==> config.mk <==
export PLATFORM = ihp-sg13g2
export DESIGN_NAME = baud_gen_frac
export DESIGN_NICKNAME = d
export VERILOG_FILES = /design/src/rtl/baud_gen_frac.sv
export SDC_FILE = /design/constraint.sdc
export NUM_CORES = 1
export LEC_CHECK = 0
export ABC_CLOCK_PERIOD_IN_PS = 3350
export BUFFER_PORTS_ARGS = -buffer_cell sg13g2_buf_2
export CORE_MARGIN = 24
export CORE_UTILIZATION = 60
export CTS_CLUSTER_DIAMETER = 150
export DETAILED_ROUTE_END_ITERATION = 16
export PLACE_DENSITY = 0.8
export SLEW_MARGIN = 25
export SYNTH_ARGS = -nofsm -noshare
export SYNTH_HDL_FRONTEND = slang
export SYNTH_SLANG_ARGS = --single-unit
==> constraint.sdc <==
create_clock -name clk1_8m -period 3.35 [get_ports clk1_8m]
set_clock_uncertainty 0.1 [all_clocks]
set_input_delay 0.5025 -clock clk1_8m [delete_from_list [all_inputs] [get_ports clk1_8m]]
set_output_delay 0.5025 -clock clk1_8m [all_outputs]
set_load 0.05 [all_outputs]
==> src/rtl/baud_gen_frac.sv <==
// Fractional UART baud generator: oversample tick, baud tick and square baud clock
// from a runtime-programmable integer + fractional divisor.
module baud_gen_frac #(
    parameter int unsigned DIV_W      = 16,
    parameter int unsigned FRAC_W     = 4,
    parameter int unsigned OVERSAMPLE = 16,
    parameter int unsigned DEF_DIV    = 1,
    parameter int unsigned DEF_FRAC   = 0
) (
    input  logic                          clk1_8m,
    input  logic                          rst,
    input  logic                          en,
    input  logic [DIV_W-1:0]              div_int_in,
    input  logic [FRAC_W-1:0]             div_frac_in,
    input  logic                          div_load,
    output logic                          div_ack,
    output logic                          tick_os,
    output logic                          tick_baud,
    output logic                          clk_baud,
    output logic [$clog2(OVERSAMPLE)-1:0] os_phase
);

    localparam int unsigned OS_W = $clog2(OVERSAMPLE);
    localparam logic [DIV_W-1:0]  DEF_DIV_EFF = (DEF_DIV == 0) ? DIV_W'(1) : DIV_W'(DEF_DIV);
    localparam logic [FRAC_W-1:0] DEF_FRAC_V  = FRAC_W'(DEF_FRAC);
    localparam logic [OS_W-1:0]   PHASE_LAST  = OS_W'(OVERSAMPLE - 1);

    // A zero divisor is stored as 1, so the reload value div-1 never underflows.
    function automatic logic [DIV_W-1:0] eff_div(input logic [DIV_W-1:0] d);
        return (d == '0) ? DIV_W'(1) : d;
    endfunction

    logic [DIV_W-1:0]  cnt_q, cnt_d;
    logic [DIV_W-1:0]  div_q, div_d;
    logic [FRAC_W-1:0] frac_q, frac_d;
    logic [FRAC_W-1:0] acc_q, acc_d;
    logic [DIV_W-1:0]  sh_div_q, sh_div_d;
    logic [FRAC_W-1:0] sh_frac_q, sh_frac_d;
    logic              pend_q, pend_d;
    logic              ack_q, ack_d;
    logic              tick_os_q, tick_os_d;
    logic              tick_baud_q, tick_baud_d;
    logic              clk_baud_q, clk_baud_d;
    logic [OS_W-1:0]   phase_q, phase_d;
    logic [FRAC_W:0]   sum;
    logic [DIV_W:0]    p_full;

    always_ff @(posedge clk1_8m) begin
        if (rst) begin
            cnt_q       <= DEF_DIV_EFF - DIV_W'(1);
            div_q       <= DEF_DIV_EFF;
            frac_q      <= DEF_FRAC_V;
            acc_q       <= '0;
            sh_div_q    <= DEF_DIV_EFF;
            sh_frac_q   <= DEF_FRAC_V;
            pend_q      <= 1'b0;
            ack_q       <= 1'b0;
            tick_os_q   <= 1'b0;
            tick_baud_q <= 1'b0;
            clk_baud_q  <= 1'b0;
            phase_q     <= '0;
        end else begin
            cnt_q       <= cnt_d;
            div_q       <= div_d;
            frac_q      <= frac_d;
            acc_q       <= acc_d;
            sh_div_q    <= sh_div_d;
            sh_frac_q   <= sh_frac_d;
            pend_q      <= pend_d;
            ack_q       <= ack_d;
            tick_os_q   <= tick_os_d;
            tick_baud_q <= tick_baud_d;
            clk_baud_q  <= clk_baud_d;
            phase_q     <= phase_d;
        end
    end

    // Fractional carry lengthens the next interval by one cycle.
    assign sum    = {1'b0, acc_q} + {1'b0, frac_q};
    assign p_full = {1'b0, div_q} + (DIV_W+1)'(sum[FRAC_W]);

    always_comb begin
        cnt_d       = cnt_q;
        div_d       = div_q;
        frac_d      = frac_q;
        acc_d       = acc_q;
        sh_div_d    = sh_div_q;
        sh_frac_d   = sh_frac_q;
        pend_d      = pend_q;
        ack_d       = 1'b0;
        tick_os_d   = 1'b0;
        tick_baud_d = 1'b0;
        phase_d     = phase_q;

        if (!en) begin
            acc_d = '0;
            if (div_load) begin
                div_d  = eff_div(div_int_in);
                frac_d = div_frac_in;
                pend_d = 1'b0;
                ack_d  = 1'b1;
            end else if (pend_q) begin
                div_d  = sh_div_q;
                frac_d = sh_frac_q;
                pend_d = 1'b0;
                ack_d  = 1'b1;
            end
            cnt_d = div_d - DIV_W'(1);
        end else begin
            // Shadow capture; a load on a reload cycle waits for the next one.
            if (div_load) begin
                sh_div_d  = eff_div(div_int_in);
                sh_frac_d = div_frac_in;
                pend_d    = 1'b1;
            end
            if (cnt_q == '0) begin
                tick_os_d   = 1'b1;
                tick_baud_d = (phase_q == PHASE_LAST);
                phase_d     = phase_q + OS_W'(1);
                if (pend_q) begin
                    div_d  = sh_div_q;
                    frac_d = sh_frac_q;
                    acc_d  = '0;
                    cnt_d  = sh_div_q - DIV_W'(1);
                    ack_d  = 1'b1;
                    if (!div_load) begin
                        pend_d = 1'b0;
                    end
                end else begin
                    acc_d = sum[FRAC_W-1:0];
                    cnt_d = DIV_W'(p_full - (DIV_W+1)'(1));
                end
            end else begin
                cnt_d = cnt_q - DIV_W'(1);
            end
        end

        clk_baud_d = phase_d[OS_W-1];
    end

    assign div_ack   = ack_q;
    assign tick_os   = tick_os_q;
    assign tick_baud = tick_baud_q;
    assign clk_baud  = clk_baud_q;
    assign os_phase  = phase_q;

endmodule
==> summary.txt, run 1 <==
Status = finished, violations left
Ys flop type = dfrbpq_1
Compound-gate portion of the synthesized area = 20.1%
Die Y = 170 um
Worst-Margin Slew = 0.369 ns
WL Metal3 = 8690 um
Leading cell type in the layout, fill and taps excluded = nand2_1
GRT overflow = 0
Drt initial violations = 362
Clk root buf = buf_4
Post-synthesis cell area = 8920 um2
Tapcells = 0
Final period util = 61.9%
Vias in the first global route = 4710
Simple-gate area share of the yosys netlist = 25.6%
Starting Density = 62.5%
Post-CTS setup buffers = 0
Residual DRC count = 0
Setup crit end kind = register
Xor and xnor area share after synthesis = 6.02%
Worst-path fanout max = 7
RD Place Congestion = 0.502
Later-pin clock latency in the skew report = 0.34 ns
Final Max Tran Viols = 0
Yosys warns = 1
Final worst slack = 1.28 ns
Layout cell share with drive strength beyond 1 = 8.50%
Unrepaired setup endpoints after global routing = no
Row cnt = 31
FILL cells = 708
Post-layout min period = 2.07 ns
Number of port buffers = 31
Max Clock Freq = 0.482 GHz
DP Area = 9530 um2
Final setup vio count = 0
Metal2 WL = 8890 um
Kind of start point of the critical path = register
Main combinational cell family by area after synthesis = simple AND/OR/NAND/NOR gates
Multi-input logic area = 4980 um2
Die W = 170 um
Vias = 4774
Avg WL per Cell = 25.5 um
Total CTS buffers = 17
Max Cap Viol = 0
Slowest stage delay, CP = 0.37 ns
PD cells = 214 nW/um2
Setup tns final = 0 ns
Vias per cell = 6.44
Routed wire length = 18900 um
I/O pin count = 32
Pre-CTS setup slack = 1.15 ns
Max Buffers Root-to-Sink = 2
Final HPWL DP = 15000 um
Core Region = 14300 um2
CTS Hold Buffers Added = 0
Lkg Pwr = 316 nW
Reg area = 3330 um2
Slowest cell on crit path = o21ai_1
Clock-pin slew on the worst setup and hold paths = 0.03 ns
Seq cells post-synth = 68
H-tree depth = 4
Endpoints failing hold = 0
Area grow syn2layout = 11.9%
Clock sink count = 68
Worst min-delay path class = register to register
Arr. time, crit path = 2.16 ns
CP Cell Sequence = nor4_2, nand3_1, o21ai_1, o21ai_1, buf_1, buf_1, a221oi_1
Initial antenna violation count = 0
Cells after synthesis = 623
Post-Synthesis Mean Instance Area = 14.3 um2
Cts repair resizes = 0
Max-fanout violation count = 1
Largest net degree at the start of global routing = 17
GR Util All Layers = 9.00%
First-pass GRT wire length = 29900 um
Peak VDD IR = 0.00423 V
Relative slew slack = 85.3%
Final nets = 755
Kind of critical path = register to register
Register area share after synthesis = 37.3%
Yosys cell types = 35
Post-synthesis mux area share = 4.07%
N_diodes = 0
Failing checks = fanout limit
Die ar. = 28900 um2
CTS tree = done
Tot Pwr = 2.13 mW
Hold Crit Depth = 2
Depth of the worst register-to-register path = 7
CP required = 3.44 ns
Detail Route Antenna Nets = 0
Most frequent cells in the layout = 72 x nand2_1, 71 x o21ai_1, 68 x dfrbpq_1, 68 x tiehi, 59 x a21oi_1
Drt first pass iters = 4
Fin area = 9990 um2
Routed wl Metal4 = 1260 um
## state kept, by name, indices dropped and copies added, names as in the netlist
signal,cells
cnt_q,16
frac_q,4
sh_frac_q,4
os_phase,4
pend_q,1
acc_q,4
tick_baud,1
div_q,16
tick_os,1
div_ack,1
sh_div_q,16
## metal layers
metal	up-vias	share of wire [%]	global-route usage (%)
Metal5	-	0.30	0
Metal4	8	6.7	0.203
Metal3	244	46	15.1
Metal2	2120	47	21.4
Metal1	2402	-	-
## path summary, 6_finish.rpt
| check | slack, ns | to | from |
|---|---|---|---|
| max | 1.28 | div_q[12] | cnt_q[0] |
| min | 0.21 | sh_frac_q[2] | sh_frac_q[2] |
| max reg2reg | 1.28 | div_q[12] | cnt_q[0] |
| min reg2reg | 0.21 | sh_frac_q[2] | sh_frac_q[2] |
## report_power, final
group / total, mW / internal, mW / switching [mW]
registers: 1.19 / 1.16 / 0.0355
logic: 0.322 / 0.124 / 0.199
clock network: 0.618 / 0.370 / 0.248
total: 2.13 / 1.65 / 0.482
## Yosys cell counts (all sizes together) (6+ instances only)
library cell   n  area (um2)
nand2         73         533
a22oi          8        86.8
and2           9        81.6
a21o          13         165
nand4          9        98.0
nor4          11         174
or4            6        87.1
nor2b         10        90.7
inv           24         136
xor2          15         218
a221oi        25         363
nor3          22         221
a21oi         59         535
nand3         13         118
xnor2         22         319
nor2          47         352
nand2b         8        83.5
nand3b        22         279
mux2          20         363
buf           51         466
o21ai         71         644
or2           10        90.7
dfrbpq        68        3330
## metrics by stage
stage	hold slack (ns)	std cells	util, %
after floorplan	0.177	690	-
after global placement	0.187	712	66.7
after detailed placement	0.194	712	66.7
after CTS	0.203	741	69.9
after global routing	0.217	741	69.9
final	0.208	741	69.9
## critical path: cells and delay by family, from the launching register on
family | cells | cell delay, ns
flops | 1 | 0.23
simple gates | 2 | 0.44
buf+inv | 2 | 0.32
compound gates | 3 | 0.84
## area by class of cell
type,count,share of cell area [%]
Clock buffer,17,3.92
Multi-Input combinational cell,479,49.9
Inverter,24,1.36
Sequential cell,68,33.4
Timing Repair Buffer,73,5.87
Tie cell,68,4.94
Clock inverter,12,0.654
## logic make-up (layout without fill, tap and decap cells)
family | Yosys count | in the layout
other cells | 1 | 68
buf+inv | 75 | 126
compound gates | 176 | 176
xor+xnor | 37 | 37
mux | 20 | 20
simple gates | 246 | 246
flops | 68 | 68
No activity file was read; power rests on OpenSTA's default activity.
==> inputs of run 2 (changes only) <==
- ABC_CLOCK_PERIOD_IN_PS: 3350 -> 2100
- clock period: 3.35 -> 2.1 ns (I/O delays scaled with it)
==> summary.txt, run 2 (same netlist as run 1, synthesis figures left out) <==
Status = finished, violations left
Failing checks = fanout limit
PD cells = 341 nW/um2
Initial antenna violation count = 0
Worst-Margin Slew = 0.425 ns
Area grow syn2layout = 12.6%
FILL cells = 705
Core Region = 14300 um2
Peak VDD IR = 0.00670 V
Placed cells = 718
Leading cell type in the layout, fill and taps excluded = nand2_1
Post-CTS setup buffers = 0
Setup tns final = 0 ns
H-tree depth = 4
Later-pin clock latency in the skew report = 0.34 ns
Final worst slack = 0.100 ns
Reg area = 3330 um2
Detail Route Antenna Nets = 0
Pre-CTS setup slack = 0.145 ns
Top Family by Delay on Critical Path = simple AND/OR/NAND/NOR gates
Max-fanout violation count = 1
RD Place Congestion = 0.490
GR Util All Layers = 9.47%
Buffers & Inverters on Critical Path = 2
DP Area = 9590 um2
Avg WL per Cell = 26.8 um
Final setup vio count = 0
Vias per cell = 6.61
Drt first pass iters = 4
Number of port buffers = 31
Starting Density = 62.5%
WL Metal3 = 9050 um
Endpoints failing hold = 0
Lkg Pwr = 311 nW
Slowest cell on crit path = a221oi_1
Biggest registers after layout = cnt_q x16, div_q x16, sh_div_q x16
Die Y = 170 um
Finished Layout Cells = 747
Clock-pin slew on the worst setup and hold paths = 0.04 ns
Worst min-delay path class = primary input to register
Arr. time, crit path = 2.12 ns
Final HPWL DP = 15700 um
I/O pin count = 32
Max Cap Viol = 0
Post-layout min period = 2.00 ns
Unrepaired setup endpoints after global routing = no
Layout Utilization = 70.4%
Row cnt = 31
Routed wl Metal4 = 1340 um
Clk root buf = buf_4
GRT overflow = 0
Vias in the first global route = 4836
Tapcells = 0
Residual DRC count = 0
CP required = 2.22 ns
Max Buffers Root-to-Sink = 2
Die ar. = 28900 um2
Drt initial violations = 480
Max Clock Freq = 0.500 GHz
Most frequent cells in the layout = 72 x nand2_1, 71 x o21ai_1, 68 x dfrbpq_1, 68 x tiehi, 58 x a21oi_1
N_diodes = 0
Kind of critical path = register to register
Layout cell share with drive strength beyond 1 = 9.37%
Vias = 4934
Worst hold margin = 0.0573 ns
First-pass GRT wire length = 31100 um
Largest net degree at the start of global routing = 17
Setup crit end kind = register
Relative slew slack = 83.0%
Multi-input logic area = 4990 um2
Slowest stage delay, CP = 0.26 ns
Crit path top cell by count = buf_1
Total CTS buffers = 17
Final period util = 95.2%
Clock sink count = 68
Tot Pwr = 3.43 mW
Metal2 WL = 9490 um
Die W = 170 um
CP Cell Sequence = buf_1, nor2b_1, a21oi_1, a221oi_1, nand3_1, buf_1, nor3_1, xor2_1, o21ai_1
Routed wire length = 20000 um
Worst-path fanout max = 8
CTS tree = done
Fin area = 10100 um2
Final nets = 761
Kind of start point of the critical path = register
Final Max Tran Viols = 0
## run 2: changes by cell type in the layout (fill, tap and decap cells not counted)
cell / change
a21oi_1: -1
buf_2: +5
a21oi_2: +1
buf_4: +1
## run 2: metal layers
metal	track usage, %	part of all wire [%]	vias to the layer above
Metal1	-	-	2418
Metal3	15.7	45	234
Metal5	0	0.51	-
Metal4	0.203	6.7	10
Metal2	22.7	47	2272
## run 2: layout make-up
| class | instances | area share [%] |
|---|---|---|
| clock buffers | 17 | 3.90 |
| clock inverters | 12 | 0.650 |
| inverters | 24 | 1.35 |
| multi-input cells | 479 | 49.6 |
| flip-flops and latches | 68 | 33.1 |
| tie cells | 68 | 4.91 |
| repair buffers | 79 | 6.43 |
## run 2: what timing repair did
item                                    4_1_cts  5_1_grt
hold buffers                                  0        0
gates resized for setup                       0        1
endpoints found under the setup margin        0        1
## run 2: where the power goes
part	internal (mW)	switching [mW]	total [mW]
combinational	0.202	0.330	0.532
clock	0.591	0.398	0.989
sequential	1.85	0.0579	1.91
## run 2: worst paths after layout
check | depth (start not counted) | slack [ns] | from | endpoint
setup reg to reg | 9 | 0.10 | pend_q | cnt_q[13]
hold / removal | 2 | 0.06 | rst | cnt_q[7]
setup / recovery | 9 | 0.10 | pend_q | cnt_q[13]
hold reg to reg | 2 | 0.20 | sh_frac_q[2] | sh_frac_q[2]
## run 2: worst reg2reg max path, stage by stage, from the launching register on
cell and delay, ns:
dfrbpq_1 0.24, buf_1 0.20, nor2b_1 0.18, a21oi_1 0.11, a221oi_1 0.26, nand3_1 0.18
buf_1 0.19, nor3_1 0.20, xor2_1 0.16, o21ai_1 0.07
==> inputs of run 3 (changes only) <==
- ABC_CLOCK_PERIOD_IN_PS: 2100 -> 2400
- clock period: 2.1 -> 2.4 ns (I/O delays scaled with it)
==> summary.txt, run 3 (same netlist as run 1, synthesis figures left out) <==
Reg-to-Reg End = cnt_q[15]
H-tree depth = 4
Clk root buf = buf_4
CTS tree = done
Beginning of the worst hold path = div_frac_in[0]
Drt first pass iters = 5
Tapcells = 0
Worst hold margin = 0.0982 ns
Placed cells = 714
CP endpoint = cnt_q[15]
FILL cells = 696
Vias per cell = 6.59
Post-layout min period = 2.07 ns
Residual DRC count = 0
Detail Route Antenna Nets = 0
N_diodes = 0
Top Family by Delay on Critical Path = buffers and inverters
Clock-pin slew on the worst setup and hold paths = 0.04 ns
Reg area = 3330 um2
Layout cell share with drive strength beyond 1 = 8.75%
Unrepaired setup endpoints after global routing = no
Depth of the worst register-to-register path = 10
Area grow syn2layout = 12.1%
Kind of start point of the critical path = register
Multi-input logic area = 4980 um2
Setup crit end kind = register
Starting Density = 62.5%
Total CTS buffers = 17
Instance count on the critical path = 10
Core Region = 14300 um2
Final setup vio count = 0
Drt initial violations = 416
RD Place Congestion = 0.480
Final period util = 86.4%
Failing checks = fanout limit
Die W = 170 um
Final HPWL DP = 15300 um
Max Cap Viol = 0
Die ar. = 28900 um2
Buffers & Inverters on Critical Path = 3
PD cells = 299 nW/um2
Slowest cell on crit path = dfrbpq_1
Final Max Tran Viols = 0
Finished Layout Cells = 743
Most frequent cells in the layout = 72 x nand2_1, 71 x o21ai_1, 68 x dfrbpq_1, 68 x tiehi, 59 x a21oi_1
Max Clock Freq = 0.482 GHz
Endpoints failing hold = 0
Final nets = 757
Status = finished, violations left
Vias = 4897
Initial antenna violation count = 0
Row cnt = 31
Worst-path fanout max = 8
I/O pin count = 32
Worst min-delay path class = primary input to register
Worst-Margin Slew = 0.357 ns
Crit path top cell by count = buf_1
Cts repair resizes = 0
Biggest registers after layout = cnt_q x16, div_q x16, sh_div_q x16
Later-pin clock latency in the skew report = 0.34 ns
GRT overflow = 0
Max Buffers Root-to-Sink = 2
First-pass GRT wire length = 31000 um
Final worst slack = 0.327 ns
Lkg Pwr = 317 nW
Tot Pwr = 3.00 mW
R2R Setup Slk = 0.33 ns
RR Startpoint = pend_q
Slowest stage delay, CP = 0.27 ns
Clock sink count = 68
Pre-CTS setup slack = 0.245 ns
Max-fanout violation count = 1
Relative slew slack = 85.8%
Arr. time, crit path = 2.18 ns
GR Util All Layers = 9.36%
Peak VDD IR = 0.0110 V
CP required = 2.51 ns
Post-CTS setup buffers = 0
Leading cell type in the layout, fill and taps excluded = nand2_1
Setup tns final = 0 ns
CTS Hold Buffers Added = 0
Die Y = 170 um
Largest net degree at the start of global routing = 17
Routed wire length = 19300 um
CP Cell Sequence = buf_1, buf_1, buf_1, nand2b_1, a21oi_1, a21oi_1, nand4_1, nor3_2, xnor2_1, a22oi_1
Kind of critical path = register to register
Avg WL per Cell = 26.0 um
Vias in the first global route = 4866
Crit path from = pend_q
Number of port buffers = 31
[run 3: worst min-delay path by stage]
stage,end,slack [ns],depth (start not counted)
finish,sh_frac_q[0],0.1,3
global route,sh_frac_q[0],0.07,3
CTS,sh_frac_q[0],0.09,3
detailed placement,sh_frac_q[0],0.20,2
global placement,sh_frac_q[2],0.19,2
floorplan,sh_frac_q[0],0.18,2
[run 3: area by class of cell]
type / count / share of cell area, %
Clock inverter: 12 / 0.653
Inverter: 24 / 1.36
Sequential cell: 68 / 33.3
Timing Repair Buffer: 75 / 6.04
Multi-Input combinational cell: 479 / 49.8
Tie cell: 68 / 4.93
Clock buffer: 17 / 3.92
[run 3: worst reg2reg max path: stages, from the launching register on]
cell      delay, ns
dfrbpq_1       0.27
buf_1          0.24
buf_1          0.22
buf_1          0.20
nand2b_1       0.11
a21oi_1        0.07
a21oi_1        0.18
nand4_1        0.21
nor3_2         0.14
xnor2_1        0.13
a22oi_1        0.09
[run 3: routing by layer]
metal   wire, um  global-route usage [%]  vias up
Metal5         0                       0        -
Metal3      8990                    15.2      194
Metal4       977                   0.188        0
Metal2      9380                    22.9     2290
Metal1         -                       -     2413
[run 3: power by group]
group	total, mW	internal, mW	switching (mW)
Combinational	0.458	0.174	0.284
Clock	0.869	0.518	0.351
Sequential	1.67	1.62	0.0521
[run 3: stage by stage]
| stage | utilization, % | instance area (um2) |
|---|---|---|
| 6_report | 70.0 | 10000 |
| 5_1_grt | 70.0 | 10000 |
| 4_1_cts | 70.0 | 10000 |
| 3_5_place_dp | 66.8 | 9550 |
| 3_3_place_gp | 66.8 | 9550 |
| 2_1_floorplan | - | 9410 |
